==> src/rtl/nibble_add_scheduler.sv <==
// nibble_add_scheduler: two requesters share one 4-bit ripple adder slice.
// A WIDTH-bit add is granted round-robin, then walked LSB nibble first, one
// nibble per cycle, with the carry held in a flop between nibbles. The result
// is offered on a valid/ready response channel together with the requester id.

// One bit of the shared slice.
module nas_fa (
  input  logic a,
  input  logic b,
  input  logic ci,
  output logic s,
  output logic co
);
  assign s  = a ^ b ^ ci;
  assign co = (a & b) | (a & ci) | (b & ci);
endmodule

module nibble_add_scheduler #(
  parameter int WIDTH = 16,
  parameter int NIB   = 4
) (
  input  logic             clk,
  input  logic             rst,
  input  logic             req0_valid,
  output logic             req0_ready,
  input  logic [WIDTH-1:0] req0_a,
  input  logic [WIDTH-1:0] req0_b,
  input  logic             req0_cin,
  input  logic             req1_valid,
  output logic             req1_ready,
  input  logic [WIDTH-1:0] req1_a,
  input  logic [WIDTH-1:0] req1_b,
  input  logic             req1_cin,
  output logic             rsp_valid,
  input  logic             rsp_ready,
  output logic [WIDTH-1:0] rsp_sum,
  output logic             rsp_cout,
  output logic             rsp_id,
  output logic             busy
);
  localparam int NNIB = WIDTH / NIB;
  localparam int IW   = (NNIB > 1) ? $clog2(NNIB) : 1;

  typedef enum logic [1:0] {IDLE, RUN, DONE} state_t;

  state_t           state, state_nx;
  logic [WIDTH-1:0] a_q, b_q;
  logic             carry;
  logic [IW-1:0]    idx;
  logic             last_grant;   // 1 -> requester 0 wins the next tie
  logic             grant0, grant1, accept, last_nib;
  logic [NIB-1:0]   na, nb, ns;
  logic [NIB:0]     cch;

  // Round-robin grant; only offered in IDLE and never while reset is held.
  assign grant0 = !rst && (state == IDLE) && req0_valid && (!req1_valid ||  last_grant);
  assign grant1 = !rst && (state == IDLE) && req1_valid && (!req0_valid || !last_grant);
  assign accept = grant0 | grant1;

  assign req0_ready = grant0;
  assign req1_ready = grant1;
  assign busy       = (state != IDLE);
  assign last_nib   = (idx == IW'(NNIB - 1));

  // Current nibble presented to the shared slice.
  assign na     = a_q[idx*NIB +: NIB];
  assign nb     = b_q[idx*NIB +: NIB];
  assign cch[0] = carry;

  for (genvar g = 0; g < NIB; g++) begin : g_fa
    nas_fa u_fa (
      .a  (na[g]),
      .b  (nb[g]),
      .ci (cch[g]),
      .s  (ns[g]),
      .co (cch[g+1])
    );
  end

  // State register.
  always_ff @(posedge clk or posedge rst) begin
    if (rst) state <= IDLE;
    else     state <= state_nx;
  end

  // Next-state: accept -> walk all nibbles -> hold result until taken.
  always_comb begin
    state_nx = state;
    case (state)
      IDLE:    if (accept)    state_nx = RUN;
      RUN:     if (last_nib)  state_nx = DONE;
      DONE:    if (rsp_ready) state_nx = IDLE;
      default:                state_nx = IDLE;
    endcase
  end

  // Operand capture, nibble sequencing and response registers.
  always_ff @(posedge clk or posedge rst) begin
    if (rst) begin
      a_q        <= '0;
      b_q        <= '0;
      carry      <= 1'b0;
      idx        <= '0;
      last_grant <= 1'b1;
      rsp_valid  <= 1'b0;
      rsp_sum    <= '0;
      rsp_cout   <= 1'b0;
      rsp_id     <= 1'b0;
    end else begin
      case (state)
        IDLE: if (accept) begin
          a_q        <= grant1 ? req1_a   : req0_a;
          b_q        <= grant1 ? req1_b   : req0_b;
          carry      <= grant1 ? req1_cin : req0_cin;
          idx        <= '0;
          last_grant <= grant1;
          rsp_id     <= grant1;
        end
        RUN: begin
          rsp_sum[idx*NIB +: NIB] <= ns;
          carry                   <= cch[NIB];
          idx                     <= idx + 1'b1;
          if (last_nib) begin
            rsp_cout  <= cch[NIB];
            rsp_valid <= 1'b1;
          end
        end
        DONE: if (rsp_ready) rsp_valid <= 1'b0;
        default: ;
      endcase
    end
  end
endmodule

==> config.mk <==
export PLATFORM = ihp-sg13g2
export DESIGN_NAME = nibble_add_scheduler
export DESIGN_NICKNAME = d
export VERILOG_FILES = /design/src/rtl/nibble_add_scheduler.sv
export SDC_FILE = /design/constraint.sdc
export NUM_CORES = 1
export LEC_CHECK = 0
export ABC_AREA = 1
export BUFFER_PORTS_ARGS = -buffer_cell sg13g2_buf_2
export CELL_PAD_IN_SITES_DETAIL_PLACEMENT = 1
export CELL_PAD_IN_SITES_GLOBAL_PLACEMENT = 1
export CORE_AREA = 20 20 130 133
export DETAILED_ROUTE_END_ITERATION = 6
export DIE_AREA = 0 0 150 153
export PLACE_DENSITY_LB_ADDON = 0.1
export REMOVE_ABC_BUFFERS = 1
export SLEW_MARGIN = 20
export SYNTH_ARGS = -nofsm -noshare
export SYNTH_HDL_FRONTEND = slang
export SYNTH_SLANG_ARGS = --single-unit
==> constraint.sdc <==
create_clock -name clk -period 2.9 [get_ports clk]
set_input_delay 0.58 -clock clk [delete_from_list [all_inputs] [get_ports clk]]
set_output_delay 0.58 -clock clk [all_outputs]
set_load 0.01 [all_outputs]
# Yosys cells after proc, flatten, opt, wreduce, memory -nomap -nowiden
# Index checks and enable logic that the tools add are counted.
[classes] n_shift=4 n_addsub=2 n_bitwise=29 div=0 n_mul=0 order_cmp=0 reduce_logical=20 n_eq_ne=6 muxes=15
[op_table] op="$neg A4 Y34" count=1
[op_table] op="$shift A4 B34 Y16 const A" count=1
[op_table] op="$shiftx A4 B34 Y16" count=1
[op_table] op="$mux W16" count=2
[op_table] op="$shiftx A16 B5 Y4" count=2
[op_table] op="$bwmux W16" count=1
[op_table] op="$and A1 B1 Y1" count=12
[op_table] op="$or A1 B1 Y1" count=9
[op_table] op="$mux W2" count=4
[op_table] op="$xor A1 B1 Y1" count=8
[op_table] op="$ne A2 B2 Y1 const B" count=3
[op_table] op="$pmux W2 S3" count=1
[op_table] op="$reduce_and A2 Y1" count=3
[op_table] op="$reduce_and A3 Y1" count=2
[op_table] op="$reduce_bool A2 Y1" count=3
[op_table] op="$logic_and A1 B1 Y1" count=5
[op_table] op="$eq A2 B2 Y1 const B" count=2
[op_table] op="$logic_not A1 Y1" count=4
[op_table] op="$mux W1" count=4
[op_table] op="$pmux W1 S2" count=2
[op_table] op="$pmux W2 S2" count=1
[op_table] op="$add A2 B1 Y2 const B" count=1
[op_table] op="$eq A2 B1 Y1 const B" count=1
[op_table] op="$logic_not A2 Y1" count=1
[op_table] op="$logic_or A1 B1 Y1" count=2
[totals] regBits=57 mem_bits_ro=0 latch_bits=0 inputBits=71 ram_bits=0 mem_count=0 output_inout_bits=22

# Longest topological paths before layout
# Gate-level depths: netlist (run 1).
[logic_depth] ltp_word=14 ltp_mapped=13 depth_no_buf=13

# Hierarchy
# From an unflattened synthesis (run 1), not the netlist that was laid out.
[unflattened] cells_unflattened=352 hier_area_um2=5263.9
[by_module_without_submodules] mod="nibble_add_scheduler" instances=1 area_each_um2=5009.9 cells_each=324 seq_area_each_um2=2792.4
[by_module_without_submodules] mod="nas_fa" instances=4 area_each_um2=63.5 cells_each=7 seq_area_each_um2=0.0

# Worst setup path after synthesis (run 1)
# Ideal clock, no wire load.
[synth_path] path_type="input port to output port" from="input rst" to="output req0_ready" setup_slack_ps=1303 path_buffers=2 required_time_ps=2320 path_stages=4 arrival_time_ps=1017 path_cell_list="nor2_1 > nor2b_1 > buf_2 > buf_1"
[synth_between] elab_chain_cells=4
[synth_rtl] element="start, declared" line_no="23" rtl="input logic rst,"
[synth_rtl] element="$logic_not A1 Y1 (no line)"
[synth_rtl] element="$logic_and A1 B1 Y1 (3 in series)" line_no="56" rtl="assign grant0 = !rst && (state == IDLE) && req0_valid && (!req1_valid || last_grant);"
[synth_rtl] element="end, declared" line_no="25" rtl="output logic req0_ready,"
# No other way between the ends.

# Final worst setup path (run 1)
[layout_path] from="register state[1]" to="output req0_ready"
[layout_between] elab_chain_cells=4
[layout_rtl] element="start, declared" line_no="46" rtl="state_t state, state_nx;"
[layout_rtl] element="start signal, assigned" line_no="83" rtl="else state <= state_nx;"
[layout_rtl] element="$logic_not A2 Y1" line_no="56"
[layout_rtl] element="$logic_and A1 B1 Y1 (3 in series)" line_no="56"
# No other way between the ends.

==> metrics.txt, run 1 <==
# TYPE chip_impl_metric gauge
chip_impl_metric{name="final_area",unit="sq um"} 6380
chip_impl_metric{name="groute.usage.overall",unit=""} 0.0739
chip_impl_metric{name="fanout_violations",unit=""} 1
chip_impl_metric{name="antenna_violations_before_repair",unit=""} 0
chip_impl_info{name="crit_chain",value="inv_1 > nand2_1 > nor2_1 > nor2b_1 > buf_1 > buf_2"} 1
chip_impl_metric{name="finalNonFillerCells",unit=""} 449
chip_impl_metric{name="flow.area_growth_from_synthesis",unit="%"} 27.0
chip_impl_metric{name="timing.final.crit_share",unit=""} 0.628
chip_impl_metric{name="detail_route.iter0.violations",unit=""} 91
chip_impl_info{name="root_buffer",value="buf_4"} 1
chip_impl_metric{name="yosysUniqueCellTypes",unit=""} 23
chip_impl_metric{name="io_pins",unit=""} 93
chip_impl_metric{name="synth_top_cell_area_share",unit=""} 0.555
chip_impl_metric{name="timing.final.max_slew_violations",unit=""} 0
chip_impl_info{name="holdCritStartpoint",value="b_q[14]"} 1
chip_impl_metric{name="max_stage_delay",unit="ns"} 0.21
chip_impl_metric{name="worst-path-max-fanout",unit=""} 8
chip_impl_info{name="hold-path-endpoint",value="b_q[14]"} 1
chip_impl_metric{name="post_synthesis_cell_area",unit="sq um"} 5030
chip_impl_metric{name="largest_net_degree_at_the_start_of_global_routing",unit=""} 17
chip_impl_info{name="tritoncts",value="done"} 1
chip_impl_metric{name="setup_viol",unit=""} 0
chip_impl_metric{name="finalHoldWorstSlack",unit="ns"} 0.294
chip_impl_metric{name="pwr_density",unit="nW/um^2"} 550
chip_impl_metric{name="post_route_antenna_net_violation_count",unit=""} 0
chip_impl_metric{name="number_of_max_cap_violations",unit=""} 0
chip_impl_metric{name="final_core_utilization",unit=""} 0.532
chip_impl_metric{name="clkLatencyLatePin",unit="ns"} 0.33
chip_impl_metric{name="dieArea",unit="sq um"} 23000
chip_impl_metric{name="detailroute.via_count",unit=""} 2519
chip_impl_metric{name="post-cts-setup-buffer-count",unit=""} 0
chip_impl_info{name="grt_setup_unrepaired",value="false"} 1
chip_impl_metric{name="final_layout_size_suffix_gt1_frac",unit=""} 0.265
chip_impl_metric{name="n_fill_cell",unit=""} 845
chip_impl_metric{name="placement.io_buffers",unit=""} 92
chip_impl_metric{name="post_cts_hold_buffer_count",unit=""} 0
chip_impl_metric{name="timing.critical_path.required",unit="ns"} 2.32
chip_impl_metric{name="dp.final_hpwl",unit="microns"} 9630
chip_impl_metric{name="reg2reg_setup_slack",unit="ns"} 1.26
chip_impl_metric{name="setup-tns-final",unit="ns"} 0
chip_impl_metric{name="clkSlewWorstSetupHoldPaths",unit="ns"} 0.03
chip_impl_metric{name="total_leakage_power",unit="nW"} 346
chip_impl_metric{name="gp_congestion",unit=""} 0.532
chip_impl_metric{name="route.detailed.vias_per_inst",unit=""} 5.61
chip_impl_metric{name="final-seq-area",unit="sq um"} 2790
chip_impl_metric{name="cts_max_path_buffers",unit=""} 2
chip_impl_info{name="synth_top_cells_by_area",value="dfrbpq_1 56%, o21ai_1 7.4%, a21oi_1 6.3%"} 1
chip_impl_metric{name="routed_wirelength",unit="microns"} 11900
chip_impl_metric{name="netlist_instances",unit=""} 320
chip_impl_metric{name="synth_area_per_cell",unit="sq um"} 15.7
chip_impl_info{name="timing_worst_setup_path_type",value="reg2out"} 1
chip_impl_metric{name="cts-resized-gates",unit=""} 0
chip_impl_metric{name="post_drt_wl_per_cell",unit="microns"} 26.5
chip_impl_metric{name="peakVddDrop",unit="mV"} 7.75
chip_impl_metric{name="multi_input_comb_area",unit="sq um"} 1950
chip_impl_metric{name="detail_route.first_pass.iterations",unit=""} 6
chip_impl_metric{name="hold_viol",unit=""} 0
chip_impl_metric{name="core_area",unit="sq um"} 12000
chip_impl_metric{name="ys.warnings.count",unit=""} 1
chip_impl_metric{name="pre_cts_slack",unit="ns"} 0.884
chip_impl_metric{name="signal_arrival_time_at_the_worst_endpoint",unit="ns"} 1.24
chip_impl_metric{name="die_height",unit="microns"} 153
chip_impl_metric{name="skew",unit="ns"} 0.00398
chip_impl_info{name="layout_commonest_cell",value="buf_2"} 1
chip_impl_metric{name="fmaxAchievable",unit="GHz"} 0.549
chip_impl_metric{name="fin_nets",unit=""} 515
chip_impl_metric{name="cell_count_after_placement",unit=""} 425
chip_impl_info{name="critical_register_to_register_path_startpoint",value="state[1]"} 1
chip_impl_metric{name="die-width",unit="microns"} 150
chip_impl_metric{name="wire_length_of_the_first_global_routing_pass",unit="microns"} 18800
chip_impl_info{name="violations",value="fanout limit"} 1
chip_impl_metric{name="hold_path_stages",unit=""} 2
chip_impl_info{name="timing.critical_path.from_type",value="flip-flop"} 1
chip_impl_info{name="timing.critical_path.to_type",value="output pin"} 1
chip_impl_info{name="critPathSlowestCell",value="buf_1"} 1
chip_impl_metric{name="totalPowerFinal",unit="mW"} 3.51
chip_impl_metric{name="detail_route.drc_violations",unit=""} 0
chip_impl_info{name="outcome",value="complete, but fails checks"} 1
chip_impl_metric{name="cts_inserted_buffers",unit=""} 17
chip_impl_metric{name="rows",unit=""} 29
chip_impl_info{name="final_cell_mix",value="93 x buf_2, 57 x dfrbpq_1, 43 x nand2_1, 41 x nor2_1, 41 x o21ai_1"} 1
chip_impl_metric{name="clock-sinks",unit=""} 57
chip_impl_metric{name="worst_slew_pin_slew",unit="ns"} 0.345
chip_impl_metric{name="grt_overflow_total",unit=""} 0
chip_impl_metric{name="first_global_vias",unit=""} 2853
chip_impl_metric{name="antenna-diode-count",unit=""} 0
chip_impl_metric{name="timing.max_slew.rel_slack",unit=""} 0.863
chip_impl_metric{name="postLayoutSetupSlackWorst",unit="ns"} 1.08
chip_impl_metric{name="synth-seq-cells",unit=""} 57
chip_impl_info{name="synth.largest_area_cell",value="dfrbpq_1"} 1
chip_impl_metric{name="nWellTaps",unit=""} 0
chip_impl_metric{name="initial_cell_density_of_the_core",unit=""} 0.419
chip_impl_info{name="timing.hold.worst.class",value="reg2reg"} 1
chip_impl_metric{name="worst_r2r_path_depth",unit=""} 11
chip_impl_metric{name="synth_seq_area_share",unit=""} 0.555
chip_impl_metric{name="min_period",unit="ns"} 1.82
chip_impl_info{name="worstReg2RegEnd",value="b_q[3]"} 1
chip_impl_metric{name="placedInstanceArea",unit="sq um"} 5950
chip_impl_metric{name="cts_max_level",unit=""} 4
[how the worst max path moves through the flow]
stage / depth (start not counted) / slack [ns] / start / end
final: 6 / 1.08 / state[1] / req0_ready
after global placement: 9 / 0.96 / rst / a_q[4]
after floorplan: 5 / 0.42 / rst / a_q[10]
after detailed placement: 11 / 0.88 / req1_valid / b_q[3]
after CTS: 6 / 1.03 / state[1] / req0_ready
after global routing: 6 / 0.91 / state[1] / req1_ready
[layer usage]
layer | global-route usage | vias to the layer above | wire (microns)
Metal1 | - | 1377 | -
Metal2 | 0.194 | 1130 | 6950
Metal4 | 0 | 0 | 49
Metal5 | 0 | - | 0
Metal3 | 0.110 | 12 | 4910
[worst max-delay path: cells and delay by family, from the launching register on]
family                 cells  cell delay, ns
buffers and inverters      3            0.42
flip-flops                 1            0.20
AND/OR/NAND/NOR            3            0.30
[power by group]
group	switching (mW)	internal, mW
clock	0.232	0.422
combinational	0.674	0.441
sequential	0.135	1.60
[cell families (layout without fill, tap and decap cells)]
logic type | count (synthesis) | after routing | share of synthesized area
XOR/XNOR | 4 | 4 | 0.0116
AO/OA/AOI/OAI | 104 | 104 | 0.199
AND/OR/NAND/NOR | 106 | 106 | 0.164
buffers and inverters | 45 | 174 | 0.0559
multiplexers | 4 | 4 | 0.0144
flip-flops | 57 | 57 | 0.555
[layout make-up]
cell class,count,share of cell area
Sequential cell,57,0.437
Multi-Input combinational cell,218,0.306
Clock buffer,17,0.0614
Inverter,32,0.0287
Clock inverter,7,0.00597
Timing Repair Buffer,118,0.161
[state kept, by name (all words and copies together), names as in the netlist]
register,flops
rsp_id,1
b_q,16
state,2
a_q,16
carry,1
rsp_cout,1
idx,2
last_grant,1
rsp_valid,1
rsp_sum,16
[cells in the mapped netlist (all sizes together)]
library cell and n:
a21o 3, xor2 1, inv 32, nor2b 4
o21ai 41, nand3 6, a21oi 35, nand2 46
or2 1, nor3 2, dfrbpq 57, nor2 44
buf 13, nand3b 1, mux2 4, xnor2 3
a22oi 25, nand2b 2
Power figures use the tool's default switching activity.
==> run 2, diff against run 1 <==
--- a/config.mk
+++ b/config.mk
@@ -5,13 +5,13 @@
 export SDC_FILE = /design/constraint.sdc
 export NUM_CORES = 1
 export LEC_CHECK = 0
-export ABC_AREA = 1
+export ABC_AREA = 0
 export BUFFER_PORTS_ARGS = -buffer_cell sg13g2_buf_2
 export CELL_PAD_IN_SITES_DETAIL_PLACEMENT = 1
 export CELL_PAD_IN_SITES_GLOBAL_PLACEMENT = 1
-export CORE_AREA = 20 20 130 133
+export CORE_AREA = 20 20 135 138
 export DETAILED_ROUTE_END_ITERATION = 6
-export DIE_AREA = 0 0 150 153
+export DIE_AREA = 0 0 155 158
 export PLACE_DENSITY_LB_ADDON = 0.1
 export REMOVE_ABC_BUFFERS = 1
 export SLEW_MARGIN = 20
==> constraint.sdc (replaced) <==
create_clock -name clk -period 1.8 [get_ports clk]
set_input_delay 0.36 -clock clk [delete_from_list [all_inputs] [get_ports clk]]
set_output_delay 0.36 -clock clk [all_outputs]
set_load 0.01 [all_outputs]
==> run 2 against run 1 <==
Net effect:
- the run still ends with fanout limit unresolved
- total power increased by 72%
- clock skew decreased by 0.00078 ns
- sequential power increased by 61%
- sequential share of layout area decreased by 2.2 points
- via count increased by 2.7%
- sequential cell count unchanged
- global-route usage decreased by 0.13 points
- register-to-register slack got worse by 1.0 ns
- critical path depth increased by 1
==> metrics.txt, run 2 <==
# TYPE chip_impl_metric gauge
chip_impl_metric{name="signal_arrival_time_at_the_worst_endpoint",unit="ns"} 1.78
chip_impl_metric{name="dieArea",unit="sq um"} 24500
chip_impl_info{name="timing.critical_path.from",value="idx[1]"} 1
chip_impl_metric{name="groute.usage.overall",unit=""} 0.0725
chip_impl_metric{name="total_leakage_power",unit="nW"} 393
chip_impl_metric{name="multi_input_comb_area",unit="sq um"} 2280
chip_impl_metric{name="reg2reg_setup_slack",unit="ns"} 0.22
chip_impl_metric{name="detailroute.via_count",unit=""} 2587
chip_impl_metric{name="detail_route.iter0.violations",unit=""} 116
chip_impl_info{name="final_cell_mix",value="95 x buf_2, 60 x nand2_1, 57 x dfrbpq_1, 36 x buf_1, 28 x o21ai_1"} 1
chip_impl_metric{name="netlist_instances",unit=""} 307
chip_impl_info{name="critical_register_to_register_path_startpoint",value="idx[1]"} 1
chip_impl_metric{name="number_of_max_cap_violations",unit=""} 0
chip_impl_metric{name="post_route_antenna_net_violation_count",unit=""} 0
chip_impl_metric{name="cts_max_level",unit=""} 4
chip_impl_metric{name="wire_length_of_the_first_global_routing_pass",unit="microns"} 19100
chip_impl_metric{name="clock-sinks",unit=""} 57
chip_impl_metric{name="pwr_density",unit="nW/um^2"} 894
chip_impl_metric{name="post_synthesis_cell_area",unit="sq um"} 5390
chip_impl_info{name="synth_top_cells_by_area",value="dfrbpq_1 52%, nand2_1 8.1%, mux4_1 5.7%"} 1
chip_impl_metric{name="fin_nets",unit=""} 509
chip_impl_metric{name="detail_route.drc_violations",unit=""} 0
chip_impl_metric{name="totalPowerFinal",unit="mW"} 6.02
chip_impl_metric{name="worst_slew_pin_slew",unit="ns"} 0.395
chip_impl_info{name="synth_ff_type",value="dfrbpq_1"} 1
chip_impl_info{name="holdCritStartpoint",value="rsp_ready"} 1
chip_impl_metric{name="rows",unit=""} 30
chip_impl_metric{name="ys.warnings.count",unit=""} 1
chip_impl_info{name="grt_setup_unrepaired",value="false"} 1
chip_impl_metric{name="n_fill_cell",unit=""} 894
chip_impl_metric{name="die-width",unit="microns"} 155
chip_impl_info{name="tritoncts",value="done"} 1
chip_impl_metric{name="hold_viol",unit=""} 0
chip_impl_metric{name="fanout_violations",unit=""} 1
chip_impl_metric{name="yosysUniqueCellTypes",unit=""} 27
chip_impl_metric{name="post_cts_hold_buffer_count",unit=""} 0
chip_impl_metric{name="antenna_violations_before_repair",unit=""} 0
chip_impl_info{name="timing.critical_path.from_type",value="flip-flop"} 1
chip_impl_metric{name="route.detailed.vias_per_inst",unit=""} 5.84
chip_impl_metric{name="placedInstanceArea",unit="sq um"} 6300
chip_impl_info{name="synthMostInstantiatedCell",value="nand2_1"} 1
chip_impl_metric{name="postLayoutSetupSlackWorst",unit="ns"} 0.224
chip_impl_metric{name="io_pins",unit=""} 93
chip_impl_info{name="timing_worst_setup_path_type",value="reg2reg"} 1
chip_impl_metric{name="setup_viol",unit=""} 0
chip_impl_metric{name="final-seq-area",unit="sq um"} 2790
chip_impl_info{name="biggestRegsByFlops",value="a_q x16, b_q x16, rsp_sum x16"} 1
chip_impl_metric{name="clkSlewWorstSetupHoldPaths",unit="ns"} 0.03
chip_impl_info{name="timing.critical_path.to_type",value="flip-flop"} 1
chip_impl_info{name="layout_commonest_cell",value="buf_2"} 1
chip_impl_metric{name="timing.max_slew.rel_slack",unit=""} 0.843
chip_impl_metric{name="initial_cell_density_of_the_core",unit=""} 0.414
chip_impl_metric{name="routed_wirelength",unit="microns"} 12600
chip_impl_metric{name="worst-path-max-fanout",unit=""} 8
chip_impl_info{name="timing.hold.worst.class",value="in2reg"} 1
chip_impl_metric{name="cts_max_path_buffers",unit=""} 2
chip_impl_metric{name="dp.final_hpwl",unit="microns"} 10100
chip_impl_metric{name="cts-resized-gates",unit=""} 0
chip_impl_info{name="root_buffer",value="buf_4"} 1
chip_impl_metric{name="skew",unit="ns"} 0.00320
chip_impl_metric{name="placement.io_buffers",unit=""} 92
chip_impl_metric{name="clkLatencyLatePin",unit="ns"} 0.33
chip_impl_metric{name="grt_overflow_total",unit=""} 0
chip_impl_metric{name="antenna-diode-count",unit=""} 0
chip_impl_info{name="synth.largest_area_cell",value="dfrbpq_1"} 1
chip_impl_metric{name="setup-tns-final",unit="ns"} 0
chip_impl_info{name="outcome",value="complete, but fails checks"} 1
chip_impl_metric{name="final_area",unit="sq um"} 6730
chip_impl_metric{name="peakVddDrop",unit="mV"} 8.99
chip_impl_metric{name="first_global_vias",unit=""} 2850
chip_impl_info{name="violations",value="fanout limit"} 1
chip_impl_metric{name="timing.final.crit_share",unit=""} 0.875
chip_impl_info{name="yosys-top-cells-count",value="60 x nand2_1, 57 x dfrbpq_1, 28 x o21ai_1, 22 x a22oi_1"} 1
chip_impl_metric{name="post_drt_wl_per_cell",unit="microns"} 28.4
chip_impl_metric{name="synth_area_per_cell",unit="sq um"} 17.5
chip_impl_metric{name="min_period",unit="ns"} 1.58
chip_impl_metric{name="final_layout_size_suffix_gt1_frac",unit=""} 0.257
chip_impl_metric{name="synth-seq-cells",unit=""} 57
chip_impl_metric{name="timing.critical_path.required",unit="ns"} 2.00
chip_impl_metric{name="nWellTaps",unit=""} 0
chip_impl_metric{name="cts_inserted_buffers",unit=""} 17
chip_impl_metric{name="core_area",unit="sq um"} 13000
chip_impl_metric{name="die_height",unit="microns"} 158
chip_impl_metric{name="pre_cts_slack",unit="ns"} 0.254
chip_impl_metric{name="largest_net_degree_at_the_start_of_global_routing",unit=""} 17
chip_impl_metric{name="post-cts-setup-buffer-count",unit=""} 0
chip_impl_metric{name="flow.area_growth_from_synthesis",unit="%"} 25.0
chip_impl_metric{name="synth_seq_area_share",unit=""} 0.519
chip_impl_metric{name="gp_congestion",unit=""} 0.535
chip_impl_metric{name="detail_route.first_pass.iterations",unit=""} 4
chip_impl_metric{name="timing.final.max_slew_violations",unit=""} 0
chip_impl_metric{name="synth_top_cell_area_share",unit=""} 0.519
chip_impl_metric{name="fmaxAchievable",unit="GHz"} 0.635
run 2: kinds of logic after synthesis:
group	Yosys count	synth area share
AOI/OAI and AO/OA	75	0.138
xor gates and xnor gates	7	0.0189
buffers and inverters	36	0.0580
DFF	57	0.519
muxes	20	0.0971
and+or+nand+nor	112	0.170
run 2: routing by layer:
layer,wire (microns),up-vias,GRT usage,part of all wire
Metal5,14,-,0,0.0011
Metal4,131,2,0,0.010
Metal2,6870,1166,0.186,0.55
Metal3,5550,33,0.114,0.44
Metal1,-,1386,-,-
run 2: through the flow:
stage / std cells / hold WS, ns / utilization
final: 443 / 0.181 / 0.517
after global routing: 443 / 0.161 / 0.517
after CTS: 443 / 0.175 / 0.517
after detailed placement: 419 / 0.281 / 0.484
after global placement: 419 / 0.278 / 0.484
after floorplan: 287 / 0.266 / -
run 2: final cells by class:
type                       instances  area share
multi-input combinational        214       0.339
clock buffer                      17      0.0582
clock inverter                     7     0.00566
sequential                        57       0.415
inverter                          16      0.0132
timing repair buffer             132       0.169
run 2: critical path: stages (launching register included):
cell and delay, ns:
dfrbpq_1 0.36, buf_2 0.21, mux4_1 0.15, a22oi_1 0.10, a221oi_1 0.22, buf_1 0.20, or3_1 0.13, nand3_1 0.07
run 2: power by group:
group          total (mW)  switching [mW]  internal (mW)
Sequential           2.80           0.238           2.57
Clock                1.07           0.387          0.680
Combinational        2.15            1.13           1.02
Total                6.02            1.76           4.26
run 2: final timing paths:
| path | to | depth (start not counted) |
|---|---|---|
| setup / recovery | rsp_sum[7] | 7 |
| hold / removal | state[1] | 2 |
| setup reg to reg | rsp_sum[7] | 7 |
| hold reg to reg | a_q[8] | 2 |
| max in group asynchronous | rsp_sum[9] | 4 |
| min in group asynchronous | last_grant | 3 |
==> run 3, diff against run 2 <==
--- a/config.mk
+++ b/config.mk
@@ -6,12 +6,12 @@
 export NUM_CORES = 1
 export LEC_CHECK = 0
 export ABC_AREA = 0
-export BUFFER_PORTS_ARGS = -buffer_cell sg13g2_buf_2
 export CELL_PAD_IN_SITES_DETAIL_PLACEMENT = 1
 export CELL_PAD_IN_SITES_GLOBAL_PLACEMENT = 1
-export CORE_AREA = 20 20 135 138
+export CORE_AREA = 20 20 155 158
 export DETAILED_ROUTE_END_ITERATION = 6
-export DIE_AREA = 0 0 155 158
+export DIE_AREA = 0 0 175 178
+export DONT_BUFFER_PORTS = 1
 export PLACE_DENSITY_LB_ADDON = 0.1
 export REMOVE_ABC_BUFFERS = 1
 export SLEW_MARGIN = 20
==> run 3 against run 2 <==
Net effect:
- the run still ends with fanout limit unresolved
- sequential power increased by 4%
- utilization decreased by 18 points
- clock power about the same
- critical path type is now reg2out
- wire length decreased by 2.3%
- design area decreased by 11%
- clock skew increased by 0.0045 ns
- die area increased by 27%
- hold slack got worse by 0.057 ns
- fmax decreased by 2.9%
- register-to-register slack got worse by 0.02 ns
- largest cell class unchanged
- sequential share of layout area increased by 5.4 points
==> metrics.txt, run 3 (same netlist as run 2, synthesis figures left out) <==
# TYPE chip_impl_metric gauge
chip_impl_info{name="timing.hold.worst.class",value="in2reg"} 1
chip_impl_metric{name="fin_nets",unit=""} 423
chip_impl_metric{name="cts_max_level",unit=""} 4
chip_impl_metric{name="timing.final.crit_share",unit=""} 0.902
chip_impl_metric{name="wire_length_of_the_first_global_routing_pass",unit="microns"} 18300
chip_impl_metric{name="cts_max_path_buffers",unit=""} 2
chip_impl_metric{name="final_core_utilization",unit=""} 0.335
chip_impl_metric{name="antenna_violations_before_repair",unit=""} 0
chip_impl_info{name="violations",value="fanout limit"} 1
chip_impl_metric{name="rows",unit=""} 35
chip_impl_metric{name="first_global_vias",unit=""} 2601
chip_impl_metric{name="initial_cell_density_of_the_core",unit=""} 0.303
chip_impl_metric{name="signal_arrival_time_at_the_worst_endpoint",unit="ns"} 1.26
chip_impl_metric{name="grt_overflow_total",unit=""} 0
chip_impl_metric{name="fmaxAchievable",unit="GHz"} 0.616
chip_impl_info{name="crit_path_end",value="req0_ready"} 1
chip_impl_metric{name="dp.final_hpwl",unit="microns"} 9870
chip_impl_metric{name="final_area",unit="sq um"} 5960
chip_impl_metric{name="core_area",unit="sq um"} 17800
chip_impl_metric{name="placedInstanceArea",unit="sq um"} 5510
chip_impl_metric{name="clock-sinks",unit=""} 57
chip_impl_info{name="final_cell_mix",value="60 x nand2_1, 57 x dfrbpq_1, 38 x buf_1, 28 x o21ai_1"} 1
chip_impl_metric{name="detail_route.iter0.violations",unit=""} 86
chip_impl_metric{name="dieArea",unit="sq um"} 31200
chip_impl_metric{name="number_of_max_cap_violations",unit=""} 0
chip_impl_metric{name="nWellTaps",unit=""} 0
chip_impl_info{name="outcome",value="complete, but fails checks"} 1
chip_impl_metric{name="die_height",unit="microns"} 178
chip_impl_metric{name="timing.max_slew.rel_slack",unit=""} 0.855
chip_impl_metric{name="worst-path-max-fanout",unit=""} 8
chip_impl_metric{name="n_fill_cell",unit=""} 1254
chip_impl_metric{name="totalPowerFinal",unit="mW"} 5.83
chip_impl_metric{name="worst_slew_pin_slew",unit="ns"} 0.362
chip_impl_metric{name="groute.layer.metal3.usage",unit=""} 0.0964
chip_impl_metric{name="reg2reg_setup_slack",unit="ns"} 0.20
chip_impl_metric{name="flow.area_growth_from_synthesis",unit="%"} 10.7
chip_impl_metric{name="finalHoldWorstSlack",unit="ns"} 0.125
chip_impl_info{name="critical_register_to_register_path_startpoint",value="idx[0]"} 1
chip_impl_metric{name="cts_inserted_buffers",unit=""} 17
chip_impl_info{name="root_buffer",value="buf_4"} 1
chip_impl_metric{name="cell_count_after_placement",unit=""} 331
chip_impl_info{name="grt_setup_unrepaired",value="false"} 1
chip_impl_metric{name="skew",unit="ns"} 0.00773
chip_impl_info{name="holdCritStartpoint",value="req1_b[12]"} 1
chip_impl_metric{name="detail_route.drc_violations",unit=""} 0
chip_impl_metric{name="pwr_density",unit="nW/um^2"} 978
chip_impl_metric{name="post_route_antenna_net_violation_count",unit=""} 0
chip_impl_metric{name="io_pins",unit=""} 93
chip_impl_metric{name="worst_r2r_path_depth",unit=""} 7
chip_impl_metric{name="final_layout_size_suffix_gt1_frac",unit=""} 0.0756
chip_impl_metric{name="die-width",unit="microns"} 175
chip_impl_metric{name="post_drt_wl_per_cell",unit="microns"} 34.4
chip_impl_metric{name="timing.critical_path.required",unit="ns"} 1.44
chip_impl_metric{name="antenna-diode-count",unit=""} 0
chip_impl_metric{name="route.detailed.vias_per_inst",unit=""} 6.44
chip_impl_info{name="biggestRegsByFlops",value="a_q x16, b_q x16, rsp_sum x16"} 1
chip_impl_metric{name="detail_route.first_pass.iterations",unit=""} 4
chip_impl_metric{name="clkSlewWorstSetupHoldPaths",unit="ns"} 0.03
chip_impl_info{name="timing_worst_setup_path_type",value="reg2out"} 1
chip_impl_metric{name="total_leakage_power",unit="nW"} 739
chip_impl_info{name="grt_most_used_layer",value="Metal2"} 1
chip_impl_info{name="timing.critical_path.to_type",value="output pin"} 1
chip_impl_metric{name="gp_congestion",unit=""} 0.543
chip_impl_metric{name="fanout_violations",unit=""} 1
chip_impl_metric{name="grt_use_metal2",unit=""} 0.127
chip_impl_metric{name="use_metal4",unit=""} 0
chip_impl_metric{name="routed_wirelength",unit="microns"} 12300
chip_impl_metric{name="clkLatencyLatePin",unit="ns"} 0.33
chip_impl_metric{name="post_cts_hold_buffer_count",unit=""} 0
chip_impl_info{name="tritoncts",value="done"} 1
chip_impl_info{name="timing.critical_path.from_type",value="flip-flop"} 1
chip_impl_info{name="worstReg2RegEnd",value="rsp_sum[15]"} 1
chip_impl_metric{name="detailroute.via_count",unit=""} 2300
chip_impl_metric{name="timing.final.max_slew_violations",unit=""} 0
chip_impl_info{name="layout_commonest_cell",value="nand2_1"} 1
chip_impl_metric{name="setup_viol",unit=""} 0
chip_impl_info{name="timing.critical_path.from",value="state[0]"} 1
chip_impl_metric{name="groute.usage.overall",unit=""} 0.0549
chip_impl_metric{name="placement.io_buffers",unit=""} 0
chip_impl_metric{name="finalNonFillerCells",unit=""} 357
chip_impl_metric{name="hold_viol",unit=""} 0
chip_impl_metric{name="min_period",unit="ns"} 1.62
chip_impl_metric{name="peakVddDrop",unit="mV"} 21.7
chip_impl_metric{name="largest_net_degree_at_the_start_of_global_routing",unit=""} 17
==> run 3: cell count changes in the layout (fill, tap and decap cells not counted) <==
| cell | before | now |
|---|---|---|
| buf_8 | 16 | 17 |
| buf_1 | 36 | 38 |
| buf_2 | 95 | 6 |
| and3_1 | 1 | 0 |
| and3_2 | 0 | 1 |
==> run 3: layout make-up <==
type | count | area [sq um] | share of cell area
inverters | 16 | 88.9 | 0.0149
flip-flops and latches | 57 | 2790 | 0.468
multi-input cells | 214 | 2280 | 0.383
repair buffers | 46 | 368 | 0.0618
clock buffers | 17 | 392 | 0.0658
clock inverters | 7 | 38.1 | 0.00639
==> run 3: report_power, final <==
| group | switching (mW) | internal [mW] |
|---|---|---|
| clock network | 0.371 | 0.679 |
| logic | 0.996 | 0.882 |
| registers | 0.329 | 2.57 |
| total | 1.70 | 4.13 |
==> run 3: worst min path at each step <==
stage / depth (start not counted) / slack (ns) / endpoint
2_1_floorplan: 2 / 0.27 / a_q[10]
6_report: 2 / 0.12 / b_q[12]
3_3_place_gp: 2 / 0.28 / a_q[7]
3_5_place_dp: 2 / 0.28 / a_q[7]
4_1_cts: 2 / 0.11 / b_q[12]
5_1_grt: 2 / 0.09 / b_q[12]
==> run 3: critical path, cell delays in order, from the launching register on <==
cell	delay, ns
dfrbpq_1	0.22
nor3_1	0.18
and3_2	0.25
buf_2	0.15
buf_4	0.14
==> run 3: timing repair <==
| item | CTS | global route |
|---|---|---|
| endpoints found under the setup margin | 0 | 2 |
| setup buffers | 0 | 2 |
| resized for setup | 0 | 1 |
==> run 3: routing by layer <==
metal,vias up,routed length [microns]
Metal4,0,79
Metal3,12,5990
Metal1,1219,-
Metal5,-,0
Metal2,1069,6210
==> run 3: stage by stage <==
step | setup TNS (ns) | setup slack [ns]
final | 0 | 0.177
after floorplan | -0.302 | -0.159
after global routing | 0 | 0.0224
after global placement | 0 | 0.226
after CTS | 0 | 0.0654
after detailed placement | 0 | 0.198
